**src/rtl/autocorr_pkg.sv**
```systemverilog
// Shared types for the auto-correlation lag sweep controller.
// State encoding and default result-record field widths.
package autocorr_pkg;

  localparam int DELTA_W = 8;
  localparam int OUT_W   = 32;

  typedef enum logic [1:0] {
    ST_IDLE = 2'd0,
    ST_INIT = 2'd1,
    ST_RUN  = 2'd2,
    ST_PUSH = 2'd3
  } state_e;

endpackage

```
**src/rtl/auto_correlation_sweep_ctrl_if.sv**
```systemverilog
// Result-record valid/ready channel of the lag sweep controller.
// master = controller (producer), slave = consumer.
interface auto_correlation_sweep_ctrl_if
  import autocorr_pkg::*;
#(
  parameter int DELTA_WIDTH = DELTA_W,
  parameter int OUT_WIDTH   = OUT_W
);

  logic                   o_res_valid;
  logic                   i_res_ready;
  logic [DELTA_WIDTH-1:0] o_res_delta;
  logic [OUT_WIDTH-1:0]   o_res_total;
  logic [OUT_WIDTH-1:0]   o_res_match;
  logic                   o_res_sat;

  modport master (
    output o_res_valid,
    input  i_res_ready,
    output o_res_delta,
    output o_res_total,
    output o_res_match,
    output o_res_sat
  );

  modport slave (
    input  o_res_valid,
    output i_res_ready,
    input  o_res_delta,
    input  o_res_total,
    input  o_res_match,
    input  o_res_sat
  );

endinterface

```
**src/rtl/autocorr_bound_check.sv**
```systemverilog
// Sticky out-of-window alarm on accepted match counts.
// Only instantiated when AUTOCORR_ALARM_EN is defined.
module autocorr_bound_check #(
  parameter int OUT_WIDTH = 32
) (
  input  logic                 clk_i,
  input  logic                 rst_ni,
  input  logic                 clr_i,
  input  logic                 chk_i,
  input  logic [OUT_WIDTH-1:0] match_i,
  input  logic [OUT_WIDTH-1:0] lo_i,
  input  logic [OUT_WIDTH-1:0] hi_i,
  output logic                 alarm_o
);

  logic alarm_q, alarm_d;
  logic out_of_win;

  assign out_of_win = (match_i < lo_i) | (match_i > hi_i);

  always_comb begin
    alarm_d = alarm_q;
    if (clr_i)
      alarm_d = 1'b0;
    else if (chk_i && out_of_win)
      alarm_d = 1'b1;
  end

  always_ff @(posedge clk_i or negedge rst_ni) begin
    if (!rst_ni) alarm_q <= 1'b0;
    else         alarm_q <= alarm_d;
  end

  assign alarm_o = alarm_q;

endmodule

```
**src/rtl/auto_correlation_sweep_ctrl.sv**
```systemverilog
// Steps one auto_correlation datapath over a lag range, one record per lag.
// Optional sticky match-window alarm: define AUTOCORR_ALARM_EN.
module auto_correlation_sweep_ctrl
  import autocorr_pkg::*;
#(
  parameter int DELTA_WIDTH = DELTA_W,
  parameter int OUT_WIDTH   = OUT_W
) (
  input  logic                   i_clk,
  input  logic                   i_rst_n,
  input  logic                   i_start,
  input  logic                   i_abort,
  input  logic [DELTA_WIDTH-1:0] i_delta_first,
  input  logic [DELTA_WIDTH-1:0] i_delta_last,
  input  logic [OUT_WIDTH-1:0]   i_nsamples,
  output logic                   o_busy,
  output logic                   o_done,
  output logic                   o_ac_init,
  output logic [DELTA_WIDTH-1:0] o_ac_delta,
  input  logic [OUT_WIDTH-1:0]   i_ac_write_cnt,
  input  logic [OUT_WIDTH-1:0]   i_ac_match_cnt,
  input  logic                   i_ac_full,
`ifdef AUTOCORR_ALARM_EN
  input  logic [OUT_WIDTH-1:0]   i_lo_bound,
  input  logic [OUT_WIDTH-1:0]   i_hi_bound,
  output logic                   o_alarm,
`endif
  auto_correlation_sweep_ctrl_if.master res
);

  localparam logic [DELTA_WIDTH-1:0] ONE =
    {{(DELTA_WIDTH-1){1'b0}}, 1'b1};

  state_e                 state_q, state_d;
  logic [DELTA_WIDTH-1:0] cur_q, cur_d;
  logic [DELTA_WIDTH-1:0] last_q, last_d;
  logic [OUT_WIDTH-1:0]   nsamp_q, nsamp_d;
  logic [DELTA_WIDTH-1:0] rdelta_q, rdelta_d;
  logic [OUT_WIDTH-1:0]   rtotal_q, rtotal_d;
  logic [OUT_WIDTH-1:0]   rmatch_q, rmatch_d;
  logic                   rsat_q, rsat_d;
  logic                   init_q, init_d;
  logic                   done_q, done_d;
  logic                   accept;
  logic                   hs;
  logic                   hit;
  logic                   short_cnt;

  assign short_cnt = i_ac_write_cnt < nsamp_q;
  assign hit       = ~short_cnt | i_ac_full;

  always_comb begin
    state_d  = state_q;
    cur_d    = cur_q;
    last_d   = last_q;
    nsamp_d  = nsamp_q;
    rdelta_d = rdelta_q;
    rtotal_d = rtotal_q;
    rmatch_d = rmatch_q;
    rsat_d   = rsat_q;
    done_d   = 1'b0;
    accept   = 1'b0;
    hs       = 1'b0;
    // Abort overrides everything, including a same-cycle start.
    if (i_abort) begin
      state_d = ST_IDLE;
    end else begin
      unique case (state_q)
        ST_IDLE: begin
          if (i_start) begin
            accept  = 1'b1;
            cur_d   = i_delta_first;
            last_d  = i_delta_last;
            nsamp_d = i_nsamples;
            state_d = ST_INIT;
          end
        end
        ST_INIT: state_d = ST_RUN;
        ST_RUN: begin
          if (hit) begin
            rdelta_d = cur_q;
            rtotal_d = i_ac_write_cnt;
            rmatch_d = i_ac_match_cnt;
            rsat_d   = i_ac_full & short_cnt;
            state_d  = ST_PUSH;
          end
        end
        ST_PUSH: begin
          if (res.i_res_ready) begin
            hs = 1'b1;
            if (cur_q == last_q) begin
              done_d  = 1'b1;
              state_d = ST_IDLE;
            end else begin
              cur_d   = cur_q + ONE;
              state_d = ST_INIT;
            end
          end
        end
        default: state_d = ST_IDLE;
      endcase
    end
    init_d = state_d == ST_INIT;
  end

  always_ff @(posedge i_clk or negedge i_rst_n) begin
    if (!i_rst_n) begin
      state_q  <= ST_IDLE;
      cur_q    <= '0;
      last_q   <= '0;
      nsamp_q  <= '0;
      rdelta_q <= '0;
      rtotal_q <= '0;
      rmatch_q <= '0;
      rsat_q   <= 1'b0;
      init_q   <= 1'b0;
      done_q   <= 1'b0;
    end else begin
      state_q  <= state_d;
      cur_q    <= cur_d;
      last_q   <= last_d;
      nsamp_q  <= nsamp_d;
      rdelta_q <= rdelta_d;
      rtotal_q <= rtotal_d;
      rmatch_q <= rmatch_d;
      rsat_q   <= rsat_d;
      init_q   <= init_d;
      done_q   <= done_d;
    end
  end

  assign o_busy      = state_q != ST_IDLE;
  assign o_done      = done_q;
  assign o_ac_init   = init_q;
  assign o_ac_delta  = cur_q;

  assign res.o_res_valid = state_q == ST_PUSH;
  assign res.o_res_delta = rdelta_q;
  assign res.o_res_total = rtotal_q;
  assign res.o_res_match = rmatch_q;
  assign res.o_res_sat   = rsat_q;

`ifdef AUTOCORR_ALARM_EN
  autocorr_bound_check #(
    .OUT_WIDTH (OUT_WIDTH)
  ) u_bound (
    .clk_i   (i_clk),
    .rst_ni  (i_rst_n),
    .clr_i   (accept),
    .chk_i   (hs),
    .match_i (rmatch_q),
    .lo_i    (i_lo_bound),
    .hi_i    (i_hi_bound),
    .alarm_o (o_alarm)
  );
`endif

endmodule

```
**src/flat_wrapper.sv**
```systemverilog
// flat-port wrapper written by rule: the top's interface ports become plain ports
module auto_correlation_sweep_ctrl_flat import autocorr_pkg::*;
#(
  parameter int DELTA_WIDTH = DELTA_W,
  parameter int OUT_WIDTH   = OUT_W
)
  (i_clk, i_rst_n, i_start, i_abort, i_delta_first, i_delta_last, i_nsamples, o_busy, o_done, o_ac_init, o_ac_delta, i_ac_write_cnt, i_ac_match_cnt, i_ac_full, res_o_res_valid, res_i_res_ready, res_o_res_delta, res_o_res_total, res_o_res_match, res_o_res_sat);
  auto_correlation_sweep_ctrl_if #(.DELTA_WIDTH(DELTA_WIDTH), .OUT_WIDTH(OUT_WIDTH)) res_i ();
  input  logic i_clk;
  input  logic i_rst_n;
  input  logic i_start;
  input  logic i_abort;
  input  logic [DELTA_WIDTH-1:0] i_delta_first;
  input  logic [DELTA_WIDTH-1:0] i_delta_last;
  input  logic [OUT_WIDTH-1:0] i_nsamples;
  output logic o_busy;
  output logic o_done;
  output logic o_ac_init;
  output logic [DELTA_WIDTH-1:0] o_ac_delta;
  input  logic [OUT_WIDTH-1:0] i_ac_write_cnt;
  input  logic [OUT_WIDTH-1:0] i_ac_match_cnt;
  input  logic i_ac_full;
  output wire logic [$bits(res_i.o_res_valid)-1:0] res_o_res_valid;
  input wire logic [$bits(res_i.i_res_ready)-1:0] res_i_res_ready;
  output wire logic [$bits(res_i.o_res_delta)-1:0] res_o_res_delta;
  output wire logic [$bits(res_i.o_res_total)-1:0] res_o_res_total;
  output wire logic [$bits(res_i.o_res_match)-1:0] res_o_res_match;
  output wire logic [$bits(res_i.o_res_sat)-1:0] res_o_res_sat;
  assign res_o_res_valid = res_i.o_res_valid;
  assign res_i.i_res_ready = res_i_res_ready;
  assign res_o_res_delta = res_i.o_res_delta;
  assign res_o_res_total = res_i.o_res_total;
  assign res_o_res_match = res_i.o_res_match;
  assign res_o_res_sat = res_i.o_res_sat;
  auto_correlation_sweep_ctrl #(.DELTA_WIDTH(DELTA_WIDTH), .OUT_WIDTH(OUT_WIDTH)) u_core (.i_clk(i_clk), .i_rst_n(i_rst_n), .i_start(i_start), .i_abort(i_abort), .i_delta_first(i_delta_first), .i_delta_last(i_delta_last), .i_nsamples(i_nsamples), .o_busy(o_busy), .o_done(o_done), .o_ac_init(o_ac_init), .o_ac_delta(o_ac_delta), .i_ac_write_cnt(i_ac_write_cnt), .i_ac_match_cnt(i_ac_match_cnt), .i_ac_full(i_ac_full), .res(res_i));
endmodule
```
**config.mk**
```make
export PLATFORM = ihp-sg13g2
export DESIGN_NAME = auto_correlation_sweep_ctrl_flat
export DESIGN_NICKNAME = d
export VERILOG_FILES = /design/src/rtl/autocorr_pkg.sv /design/src/rtl/auto_correlation_sweep_ctrl_if.sv /design/src/rtl/autocorr_bound_check.sv /design/src/rtl/auto_correlation_sweep_ctrl.sv /design/src/flat_wrapper.sv
export SDC_FILE = /design/constraint.sdc
export NUM_CORES = 1
export LEC_CHECK = 0
export ABC_AREA = 0
export BUFFER_PORTS_ARGS = -buffer_cell sg13g2_buf_2
export CORE_ASPECT_RATIO = 1.4
export CORE_MARGIN = 24
export CORE_UTILIZATION = 40
export CTS_CLUSTER_DIAMETER = 40
export DETAILED_ROUTE_END_ITERATION = 16
export PLACE_DENSITY = 0.68
export SYNTH_ARGS = -nofsm -noshare
export SYNTH_HDL_FRONTEND = slang
export SYNTH_SLANG_ARGS = --single-unit
```
**constraint.sdc**
```tcl
create_clock -name i_clk -period 1.3 [get_ports i_clk]
set_input_delay 0 -clock i_clk [delete_from_list [all_inputs] [get_ports i_clk]]
set_output_delay 0 -clock i_clk [all_outputs]
set_load 0.05 [all_outputs]
```
**ihp-sg13g2_excerpts/config.mk**
```make
# From ihp-sg13g2/config.mk (excerpt)
# A value set with ?= is a default, which the design's own settings replace.
export DONT_USE_CELLS += \
sg13g2_lgcp_1 \
sg13g2_sighold \
sg13g2_slgcp_1 \
sg13g2_dfrbp_2
export CORE_MARGIN ?= 17.5
export PLACE_DENSITY ?= 0.65
export MIN_ROUTING_LAYER    ?= Metal2
export MAX_ROUTING_LAYER    ?= Metal5
```
**ihp-sg13g2_excerpts/tech.lef**
```lef
# From ihp-sg13g2/lef/sg13g2_tech.lef (excerpt)
LAYER Metal1
  TYPE ROUTING ;
  DIRECTION HORIZONTAL ;
  PITCH 0.42 ;
  WIDTH 0.16 ;
END Metal1
LAYER Metal2
  TYPE ROUTING ;
  DIRECTION VERTICAL ;
  PITCH 0.48 ;
  WIDTH 0.20 ;
END Metal2
LAYER Metal3
  TYPE ROUTING ;
  DIRECTION HORIZONTAL ;
  PITCH 0.42 ;
  WIDTH 0.20 ;
END Metal3
LAYER Metal4
  TYPE ROUTING ;
  DIRECTION VERTICAL ;
  PITCH 0.48 ;
  WIDTH 0.20 ;
END Metal4
LAYER Metal5
  TYPE ROUTING ;
  DIRECTION HORIZONTAL ;
  PITCH 0.42 ;
  WIDTH 0.20 ;
END Metal5
# From ihp-sg13g2/lef/sg13g2_stdcell.lef (excerpt)
SITE CoreSite
  CLASS CORE ;
  SIZE 0.48 BY 3.78 ;
END CoreSite
```
**ihp-sg13g2_excerpts/setRC.tcl**
```tcl
# From ihp-sg13g2/setRC.tcl (excerpt)
# kohm/um and pF/um, for estimates until the routed wires are extracted.
set_layer_rc -layer Metal2 -resistance 2.53519E-03 -capacitance 1.69121E-04
set_layer_rc -layer Metal3 -resistance 1.54329E-03 -capacitance 1.82832E-04
set_layer_rc -layer Metal4 -resistance 6.31424E-04 -capacitance 1.66454E-04
set_layer_rc -layer Metal5 -resistance 6.84051E-04 -capacitance 8.57431E-05
set_wire_rc -signal -resistance 2.07259E-03 -capacitance 1.73072E-04
set_wire_rc -clock -resistance 2.48603E-03 -capacitance 1.44812E-04
```
**ihp-sg13g2_excerpts/cells.lib**
```liberty
/* Excerpt of the cell library that the flow read, with its values unchanged. Cells: for some kinds
   of gate, the type with the most instances after synthesis (run 1). Some cells of the worst setup
   path after synthesis (run 1) are included. Delay tables are given for some arcs of that path, cut
   to the rows and columns near its slews and loads. Where several tables fit an arc's edges, the
   slowest sets its delay; tables that set no delay on this path are left out. The other tables are
   samples, cut to their first index points. Everything else is left out. */
/* ihp-sg13g2/lib/sg13g2_stdcell_typ_1p20V_25C.lib */
library (sg13g2_stdcell_typ_1p20V_25C) {
  delay_model : table_lookup;
  capacitive_load_unit (1,pf);
  leakage_power_unit : "1pW";
  time_unit : "1ns";
  voltage_unit : "1V";
  nom_temperature : 25;
  nom_voltage : 1.2;
  operating_conditions (sg13g2_stdcell_typ_1p20V_25C) {
    process : 1;
    temperature : 25;
    voltage : 1.2;
  }
  power_lut_template (POWER_7x7ds1) {
    variable_1 : input_transition_time;
    variable_2 : total_output_net_capacitance;
  }
  lu_table_template (TIMING_DELAY_7x7ds1) {
    variable_1 : input_net_transition;
    variable_2 : total_output_net_capacitance;
  }
  power_lut_template (passive_POWER_7x1ds1) {
    variable_1 : input_transition_time;
  }
  cell (sg13g2_a221oi_1) {
    area : 14.5152;
    pin (Y) {
      direction : "output";
      function : "!((A1*A2)+(B1*B2)+C1)";
      timing () {
        related_pin : "B2";
        timing_sense : negative_unate;
        timing_type : combinational;
        when : "(A1 * !A2 * B1 * !C1)";
        cell_fall (TIMING_DELAY_7x7ds1) {
          index_1 ("0.0186, 0.0966");
          index_2 ("0.001, 0.0234");
          values ( \
            "0.0498867, 0.144557", \
            "0.0800068, 0.18212" \
          );
        }
      }
    }
    pin (A1) {
      direction : "input";
      capacitance : 0.00296655;
    }
    pin (A2) {
      direction : "input";
      capacitance : 0.00300247;
    }
    pin (B1) {
      direction : "input";
      capacitance : 0.00292453;
    }
    pin (B2) {
      direction : "input";
      capacitance : 0.00302059;
    }
    pin (C1) {
      direction : "input";
      capacitance : 0.0028559;
    }
  }
  cell (sg13g2_and4_1) {
    area : 14.5152;
    pin (X) {
      direction : "output";
      function : "(A*B*C*D)";
      timing () {
        related_pin : "A";
        timing_sense : positive_unate;
        timing_type : combinational;
        cell_rise (TIMING_DELAY_7x7ds1) {
          index_1 ("0.0966, 0.174, 0.3294");
          index_2 ("0.001, 0.0234, 0.039");
          values ( \
            "0.14386, 0.227413, 0.2729", \
            "0.168425, 0.252895, 0.298685", \
            "0.205512, 0.291996, 0.338017" \
          );
        }
      }
    }
    pin (A) {
      direction : "input";
      capacitance : 0.00236977;
    }
    pin (B) {
      direction : "input";
      capacitance : 0.00249579;
    }
    pin (C) {
      direction : "input";
      capacitance : 0.00249119;
    }
    pin (D) {
      direction : "input";
      capacitance : 0.00249915;
    }
  }
  cell (sg13g2_buf_16) {
    area : 45.36;
    pin (X) {
      direction : "output";
      function : "A";
      timing () {
        related_pin : "A";
        timing_sense : positive_unate;
        timing_type : combinational;
        cell_rise (TIMING_DELAY_7x7ds1) {
          index_1 ("0.0186, 0.0966, 0.174, 0.3294");
          index_2 ("0.001, 0.3744");
          values ( \
            "0.0559696, 0.129942", \
            "0.09361, 0.168776", \
            "0.118026, 0.195208", \
            "0.153532, 0.234971" \
          );
        }
      }
    }
    pin (A) {
      direction : "input";
      capacitance : 0.0170499;
    }
  }
  cell (sg13g2_dfrbpq_1) {
    area : 48.9888;
    cell_leakage_power : 510.516;
    pin (Q) {
      direction : "output";
      function : "IQ";
      timing () {
        related_pin : "CLK";
        timing_sense : non_unate;
        timing_type : rising_edge;
        cell_rise (TIMING_DELAY_7x7ds1) {
          index_1 ("0.0186, 0.0966, 0.174");
          index_2 ("0.001, 0.0234");
          values ( \
            "0.156312, 0.221556", \
            "0.193883, 0.259702", \
            "0.219552, 0.28525" \
          );
        }
      }
    }
    pin (CLK) {
      direction : "input";
      capacitance : 0.00276968;
      internal_power () {
        rise_power (passive_POWER_7x1ds1) {
          index_1 ("0.0186, 0.0966, 0.174");
          values ( \
            "0.0110468, 0.0106605, 0.0106869" \
          );
        }
      }
    }
    pin (D) {
      direction : "input";
      capacitance : 0.00141962;
    }
    pin (RESET_B) {
      direction : "input";
      capacitance : 0.00508666;
    }
    ff (IQ,IQN) {
      clear : "RESET_B'";
      clocked_on : "CLK";
      next_state : "D";
    }
  }
  cell (sg13g2_inv_1) {
    area : 5.4432;
    cell_leakage_power : 63.0032;
    pin (Y) {
      direction : "output";
      function : "!(A)";
    }
    pin (A) {
      direction : "input";
      capacitance : 0.00286745;
    }
  }
  cell (sg13g2_mux2_1) {
    area : 18.144;
    cell_leakage_power : 246.339;
    pin (X) {
      direction : "output";
      function : "(!S*A0)+(S*A1)";
      timing () {
        related_pin : "S";
        timing_sense : negative_unate;
        timing_type : combinational;
        when : "(A0 * !A1)";
        cell_fall (TIMING_DELAY_7x7ds1) {
          index_1 ("0.0186, 0.0966");
          index_2 ("0.001, 0.0234");
          values ( \
            "0.138607, 0.204684", \
            "0.171992, 0.237997" \
          );
        }
      }
      internal_power () {
        related_pin : "S";
        rise_power (POWER_7x7ds1) {
          index_1 ("0.0186, 0.0966");
          index_2 ("0.001, 0.0234");
          values ( \
            "0.00907677, 0.00945737", \
            "0.00898543, 0.00934673" \
          );
        }
      }
    }
    pin (A0) {
      direction : "input";
      capacitance : 0.00278055;
    }
    pin (A1) {
      direction : "input";
      capacitance : 0.00288461;
    }
    pin (S) {
      direction : "input";
      capacitance : 0.00505031;
    }
  }
  cell (sg13g2_nor2b_2) {
    area : 12.7008;
    pin (Y) {
      direction : "output";
      function : "!(A+!B_N)";
      timing () {
        related_pin : "A";
        timing_sense : negative_unate;
        timing_type : combinational;
        cell_rise (TIMING_DELAY_7x7ds1) {
          index_1 ("0.0186, 0.0966, 0.174");
          index_2 ("0.001, 0.0468, 0.078");
          values ( \
            "0.0307219, 0.166918, 0.257092", \
            "0.0513053, 0.202243, 0.292557", \
            "0.0617032, 0.235822, 0.327424" \
          );
        }
      }
    }
    pin (A) {
      direction : "input";
      capacitance : 0.00567165;
    }
    pin (B_N) {
      direction : "input";
      capacitance : 0.00268047;
    }
  }
  cell (sg13g2_o21ai_1) {
    area : 9.072;
    cell_leakage_power : 126.64;
    pin (Y) {
      direction : "output";
      function : "!((A1+A2)*B1)";
    }
    pin (A1) {
      direction : "input";
      capacitance : 0.00337155;
    }
    pin (A2) {
      direction : "input";
      capacitance : 0.0033406;
    }
    pin (B1) {
      direction : "input";
      capacitance : 0.00320963;
    }
  }
  cell (sg13g2_xnor2_1) {
    area : 14.5152;
    pin (Y) {
      direction : "output";
      function : "!(A^B)";
      timing () {
        related_pin : "B";
        timing_sense : positive_unate;
        timing_type : combinational;
        when : "A";
        cell_rise (TIMING_DELAY_7x7ds1) {
          index_1 ("0.0186, 0.0966");
          index_2 ("0.001, 0.0234");
          values ( \
            "0.0680719, 0.134896", \
            "0.100331, 0.168662" \
          );
        }
      }
    }
    pin (A) {
      direction : "input";
      capacitance : 0.00562179;
    }
    pin (B) {
      direction : "input";
      capacitance : 0.00508831;
    }
  }
}
```
# Use of the excerpt's cells after synthesis (run 1)
# synth_cell_usage
cell_type	n	total_area_um2
dfrbpq_1	125	6123.6
mux2_1	109	1977.7
o21ai_1	28	254.0
inv_1	24	130.6
buf_16	8	362.9
xnor2_1	6	87.1
a221oi_1	4	58.1
and4_1	1	14.5
nor2b_2	1	12.7
other types (21)	147	1465.7
total	453	10486.9

# Slew, load and delay along the worst setup path after synthesis (run 1)
# Ideal clock, no wire load.
# synth_launch
path_type	reg2reg
launch_clk_at_ns	0.0000
# synth_path_arcs
cell_type	arc	edges	input_slew_ns	fanout	load_cap_pF	arc_delay_ns	t_out_ns
dfrbpq_1	CLK->Q	rise->rise	0.0000	3	0.0110	0.1763	0.1763
xnor2_1	B->Y	rise->rise	0.0554	1	0.0031	0.0896	0.2659
nand4_1	B->Y	rise->fall	0.0619	2	0.0088	0.1491	0.4150
nor4_2	A->Y	fall->rise	0.1369	3	0.0084	0.1900	0.6050
and4_1	A->X	rise->rise	0.1367	2	0.0062	0.1760	0.7809
a221oi_1	B2->Y	rise->fall	0.0527	1	0.0055	0.0828	0.8637
nor2b_2	A->Y	fall->rise	0.0982	1	0.0173	0.1055	0.9693
buf_16	A->X	rise->rise	0.0995	10	0.1366	0.1219	1.0911
buf_16	A->X	rise->rise	0.0502	10	0.0510	0.0812	1.1723
mux2_1	S->X	rise->fall	0.0280	1	0.0014	0.1439	1.3162
# synth_path_end
arrival_ns	1.3162
t_required_ns	1.1758
setup_slack_ns	-0.1404

==> flow_summary.toml, run 1 <==
[timing]
setup_ws_ps = -290
rsz0062_at_grt = "true"
tightestPinTransition_ps = 268
finalSetupViolations = 73
maxSlewViolCount = 0
post-route-period-util_pct = 122
timing.fmax_mhz = 629
relSlewSlack_pct = 89.3
worst_clock_skew_ps = 14.5
whs_ps = 181
drv_fanout = 1
hold_violations = 0
fin_crit_ps = 1590
fin_tns_setup_ps = -18850

[drt]
drt_iter0_drc = 373
wl_metal3_microns = 10800
ant_nets = 0
detail_route.wl_per_cell_microns = 29.1
wirelength_microns = 28200
drt-pass1-iter-count = 4
dr_wl_metal4_microns = 974
drt-metal2-wl_microns = 16500
vias = 5332
drc = 0
vias_per_cell = 5.51

[clocking]
cts.clk_slew.worst_paths_ps = 20
insertion_delay_ps = 370
cts_root_buffer = "buf_8"
clkSinkCount = 125
htreeDepth = 5
clock_path_buffers = 3
cts_buffers = 49
cts_tree = "built"

[global_routing]
grt_first_pass_wirelength_microns = 41700
grt_max_degree = 17
grt_usage_pct = 8.53
antenna_found_initial = 0
grt_pass1_vias = 5673
grt_remaining_overflow = 0

[worst_setup_path]
path_class = "reg2reg"
crit_fanout = 8
cp.arrival_ps = 1840
regToRegEndpoint = "u_core.res.o_res_match[9]"
crit_path_start_kind = "flop"
r2r_setup_slack_ps = -290
cp.required_ps = 1550
endpoint_kind = "flop"
r2r-start = "u_core.nsamp_q[27]"
worstRegToRegCells = 11

[die]
die_area_sq_mm = 0.0443
core_sq_mm = 0.0259
fp.dieH_microns = 240
rows = 50
ios = 203
start_util_pct = 40.6
taps = 0
die_width_microns = 185

[run_status]
violations = "max-fanout violations, negative setup slack"
outcome = "finished with violations"

[place]
place.gp.congestion = 0.573
numPortBuffers = 202
place_hpwl_microns = 20600
postPlaceCellArea_sq_mm = 0.0131
preCtsSetupSlack_ps = -441

[yosys]
synth.top_cell.area_share_pct = 58.4
synthesis.nets = 571
syn-cell-area_sq_mm = 0.0105
syn_area_per_cell_sq_um = 23.2
synth_comb_area_leader = "multiplexers"
yosys.area_share.simple_pct = 8.20
ys_ff_latch = 125
synthDistinctLibCells = 30
synthCells = 453
yosysTopAreaCell = "dfrbpq_1"
ys_warn_count = 1
synth_xor_area_share_pct = 2.49
synth_area_leaders = "dfrbpq_1 58%, mux2_1 19%, buf_16 3.5%"
synth.mux.area_fraction_pct = 19.4
synth_compound_area_share_pct = 5.93
yosysSeqAreaShare_pct = 58.4

[cells_and_area]
final.fill_count = 1146
final_cell_mix = "210 x buf_2, 133 x buf_1, 118 x dfrbpq_1"
fin_nets = 1082
drive_gt1_share_pct = 30.8
area_delta_synth_final_pct = 62.5
final_area_sq_mm = 0.0170
diodes = 0
final_common_cell = "buf_2"

[power]
cellLeakagePower_nw = 740
power.total_mw = 19.1
max-vdd-ir-drop_uv = 14300
power_density_mw_per_mm2 = 1120

[hold_path]
min_from = "i_abort"
hold_depth = 3
hp-class = "in2reg"
hold_end = "u_core.o_done"

[job]
cap_viol_max_count = 0
[cell families (layout without fill, tap and decap cells)]
family,count (synthesis),after routing
buf+inv,43,558
flops,125,125
compound gates,62,62
mux,112,112
xor+xnor,18,18
simple gates,93,93
[worst max path at each step]
stage,start,endpoint,slack [ps],cells after the start
final,u_core.nsamp_q[27],u_core.res.o_res_match[9],-290,11
after global routing,u_core.nsamp_q[27],u_core.res.o_res_delta[3],-440,11
after CTS,u_core.nsamp_q[29],u_core.res.o_res_total[12],-300,10
after detailed placement,u_core.nsamp_q[31],u_core.res.o_res_total[27],-440,9
after global placement,u_core.nsamp_q[31],u_core.res.o_res_total[27],-400,9
after floorplan,u_core.nsamp_q[30],u_core.res.o_res_delta[2],-120,9
[critical path, cell delays in order (launching register included)]
cell and delay (ps):
dfrbpq_2 190, xnor2_1 90, nand4_1 150, buf_1 110
nor4_2 120, and4_1 200, a221oi_1 90, nor2b_2 80
buf_8 110, buf_8 90, buf_8 80, mux2_1 160
[sequential cells by signal, indices dropped and copies added, names as in the netlist]
name / count
u_core.o_done: 1
u_core.res.o_res_total: 32
u_core.res.o_res_delta: 8
u_core.o_ac_init: 1
u_core.res.o_res_match: 32
u_core.res.o_res_sat: 1
u_core.o_ac_delta: 8
u_core.last_q: 8
u_core.state_q: 2
u_core.nsamp_q: 32
[per-layer routing]
metal   share of wire (%)  global-route usage (%)  vias up
Metal5                  0                       0        -
Metal4                3.5                   0.471        0
Metal3                 38                    11.6      131
Metal2                 58                    23.3     2466
Metal1                  -                       -     2735
[metrics by stage]
step | util (%) | instances
3_3_place_gp | 50.7 | 784
4_1_cts | 65.0 | 960
6_report | 65.9 | 968
3_5_place_dp | 50.7 | 784
5_1_grt | 65.9 | 968
2_1_floorplan | - | 453
[timing repair]
| item | 4_1_cts | 5_1_grt |
|---|---|---|
| pin swaps | 5 | 8 |
| setup buffers | 4 | 8 |
| hold endpoints to repair | 120 | 0 |
| hold buffers | 117 | 0 |
| endpoints found under the setup margin | 73 | 79 |
| gates resized for setup | 20 | 16 |
[power by group]
part	switching, mW	total (mW)	internal (mW)
clock	1.46	5.13	3.67
sequential	0.628	8.06	7.43
combinational	3.45	5.87	2.42
total	5.54	19.1	13.5
[cells in the mapped netlist]
| cell type | number |
|---|---|
| xor2_1 | 12 |
| and4_1 | 1 |
| nand3b_1 | 2 |
| buf_2 | 5 |
| nor4_1 | 6 |
| and2_1 | 2 |
| or4_1 | 1 |
| nand2b_1 | 21 |
| dfrbpq_1 | 125 |
| nand2_1 | 13 |
| nand3_1 | 8 |
| nor2b_2 | 1 |
| or2_1 | 2 |
| nor3_1 | 6 |
| nor2_1 | 8 |
| mux2_2 | 3 |
| nor2b_1 | 16 |
| a21o_1 | 5 |
| nor4_2 | 1 |
| mux2_1 | 109 |
| buf_1 | 6 |
| xnor2_1 | 6 |
| a221oi_1 | 4 |
| a21oi_2 | 1 |
| nand4_1 | 5 |
| inv_1 | 24 |
| a21oi_1 | 16 |
| a22oi_1 | 8 |
| buf_16 | 8 |
| o21ai_1 | 28 |
[final cells by class]
class / count / area [sq um] / share of cell area, %
multi-input combinational: 285 / 3810 / 22.4
sequential: 125 / 6140 / 36.0
timing repair buffer: 479 / 5430 / 31.8
clock buffer: 52 / 1530 / 8.95
inverter: 24 / 132 / 0.777
clock inverter: 3 / 16.3 / 0.0958
No activity file was read; power rests on OpenSTA's default activity.
==> run 2, diff against run 1 <==
--- a/config.mk
+++ b/config.mk
@@ -5,14 +5,15 @@
 export SDC_FILE = /design/constraint.sdc
 export NUM_CORES = 1
 export LEC_CHECK = 0
-export ABC_AREA = 0
+export ABC_AREA = 1
 export BUFFER_PORTS_ARGS = -buffer_cell sg13g2_buf_2
+export CAP_MARGIN = 20
 export CORE_ASPECT_RATIO = 1.4
 export CORE_MARGIN = 24
 export CORE_UTILIZATION = 40
 export CTS_CLUSTER_DIAMETER = 40
 export DETAILED_ROUTE_END_ITERATION = 16
-export PLACE_DENSITY = 0.68
+export PLACE_DENSITY = 0.67
 export SYNTH_ARGS = -nofsm -noshare
 export SYNTH_HDL_FRONTEND = slang
 export SYNTH_SLANG_ARGS = --single-unit
==> flow_summary.toml, run 2 <==
[yosys]
synth.top_cell.area_share_pct = 53.4
yosysTopAreaCell = "dfrbpq_1"
ys_ff_latch = 125
synthCells = 663
synthTopCellsByCount = "146 x nand2_2, 125 x dfrbpq_1, 80 x nand3_1"
syn_area_per_cell_sq_um = 17.3
synthDistinctLibCells = 28
ys_warn_count = 1
synth_area_leaders = "dfrbpq_1 53%, nand2_2 14%, nand3_1 6.3%"
synth_flop_cell = "dfrbpq_1"
yosysSeqAreaShare_pct = 53.4
synthesis.nets = 781
syn-cell-area_sq_mm = 0.0115
synth_most_common_cell = "nand2_2"

[global_routing]
grt_first_pass_wirelength_microns = 47000
grt_pass1_vias = 6572
antenna_found_initial = 0
grt_remaining_overflow = 0
grt_max_degree = 17
grt_usage_pct = 8.80

[clocking]
cts_root_buffer = "buf_8"
insertion_delay_ps = 360
clock_path_buffers = 3
cts_tree = "built"
cts.clk_slew.worst_paths_ps = 20
cts_buffers = 49
clkSinkCount = 125
htreeDepth = 5

[timing]
rsz0062_at_grt = "true"
worst_clock_skew_ps = 7.04
drv_fanout = 1
setup_ws_ps = -401
timing.fmax_mhz = 588
post-route-period-util_pct = 131
maxSlewViolCount = 0
fin_crit_ps = 1700
relSlewSlack_pct = 90.1
finalSetupViolations = 73
tightestPinTransition_ps = 247
hold_violations = 0

[die]
die_area_sq_mm = 0.0475
start_util_pct = 40.8
rows = 52
die_width_microns = 191
core_sq_mm = 0.0281
ios = 203
taps = 0
fp.dieH_microns = 248

[worst_setup_path]
setup.worst_path.start = "u_core.nsamp_q[11]"
cp.required_ps = 1540
r2r-start = "u_core.nsamp_q[11]"
crit_fanout = 8
path_class = "reg2reg"
cp.arrival_ps = 1940
endpoint_kind = "flop"
crit_path_start_kind = "flop"

[drt]
ant_nets = 0
drc = 0
drt-pass1-iter-count = 5
drt_iter0_drc = 439
vias_per_cell = 5.31
vias = 6315
detail_route.wl_per_cell_microns = 26.5
wirelength_microns = 31500

[cells_and_area]
drive_gt1_share_pct = 39.6
final_common_cell = "buf_2"
fin_util_pct = 64.5
diodes = 0
final.fill_count = 1352
fin_nets = 1306
final_area_sq_mm = 0.0181
multi_input_area_sq_mm = 0.00455
final_cell_mix = "213 x buf_2, 157 x nand2_2, 154 x buf_1"
register_area_sq_mm = 0.00613
area_delta_synth_final_pct = 58.1

[power]
cellLeakagePower_nw = 805
power_density_mw_per_mm2 = 1040
max-vdd-ir-drop_uv = 33800

[hold_path]
hp-class = "in2reg"
min_from = "i_start"

[job]
cap_viol_max_count = 0

[run_status]
violations = "max-fanout violations, negative setup slack"
outcome = "finished with violations"

[place]
place.gp.congestion = 0.564
place_hpwl_microns = 23000
postPlaceCellArea_sq_mm = 0.0143
numPortBuffers = 202
[run 2: cell count changes after synthesis, sizes merged, moves of 15 or more]
cell   before  now
nor2        8   60
inv        24   54
nand2      13  184
buf        19   34
nand3       8   80
mux2      112   15
a21oi      17   36
[run 2: logic make-up after synthesis]
logic type | synth area share [%]
AND/OR/NAND/NOR | 29.7
flip-flops | 53.4
multiplexers | 2.37
AO/OA/AOI/OAI | 5.69
buffers and inverters | 7.72
XOR/XNOR | 1.14
[run 2: worst max-delay path, cell delays in order (launching register included)]
cell and delay, ps:
dfrbpq_1 180, inv_2 40, nand2_1 40, o21ai_1 100, nor3_2 130, nand2_2 80
nor3_2 80, nand2_1 80, nand2_2 50, nand2_2 50, nand2_2 40, nand2_2 50
nand2_2 30, nand2_2 40, nand3_1 50, buf_4 110, nand2_2 120, buf_8 140
buf_16 90, nand2_2 40, nand2_2 40
[run 2: final timing paths]
| check | slack (ps) | cells after the start | end |
|---|---|---|---|
| min in group asynchronous | 380 | 3 | u_core.nsamp_q[18] |
| min reg2reg | 280 | 2 | u_core.res.o_res_total[25] |
| max reg2reg | -400 | 20 | u_core.res.o_res_total[22] |
| max in group asynchronous | 480 | 4 | u_core.res.o_res_total[8] |
| max | -400 | 20 | u_core.res.o_res_total[22] |
| min | 30 | 4 | u_core.nsamp_q[31] |
[run 2: through the flow]
stage / total power [mW] / setup slack, ps / setup TNS [ps] / hold slack [ps] / cells
after floorplan: 11.3 / -122 / -8550 / 58.7 / 663
after global routing: 19.6 / -550 / -38190 / 74.0 / 1190
after detailed placement: 13.3 / -411 / -27150 / 179 / 1008
after global placement: 13.2 / -333 / -22440 / 176 / 1008
after CTS: 18.7 / -310 / -20930 / 39.0 / 1184
final: 18.8 / -401 / -27620 / 34.5 / 1190
[run 2: cell type report]
cell class	count	share of cell area, %
sequential	125	33.8
timing repair buffer	508	30.9
multi-input combinational	450	25.1
clock buffer	50	8.34
inverter	54	1.72
clock inverter	3	0.0901
[run 2: routing by layer]
layer / vias to the layer above / wire [microns] / GRT usage (%)
Metal3: 169 / 12000 / 12.0
Metal4: 0 / 1350 / 0.375
Metal5: - / 0 / 0
Metal1: 3305 / - / -
Metal2: 2841 / 18200 / 24.2
[run 2: timing repair]
item | CTS | global route
setup endpoints to repair | 73 | 83
gates resized for setup | 7 | 34
setup buffers | 6 | 6
pin swaps | 2 | 8
hold buffers | 117 | 0
endpoints found under the hold margin | 119 | 0
[run 2: report_power, final]
| group | internal [mW] | switching [mW] |
|---|---|---|
| Clock | 3.65 | 1.47 |
| Sequential | 7.22 | 0.628 |
| Combinational | 2.18 | 3.67 |
| Total | 13.1 | 5.77 |
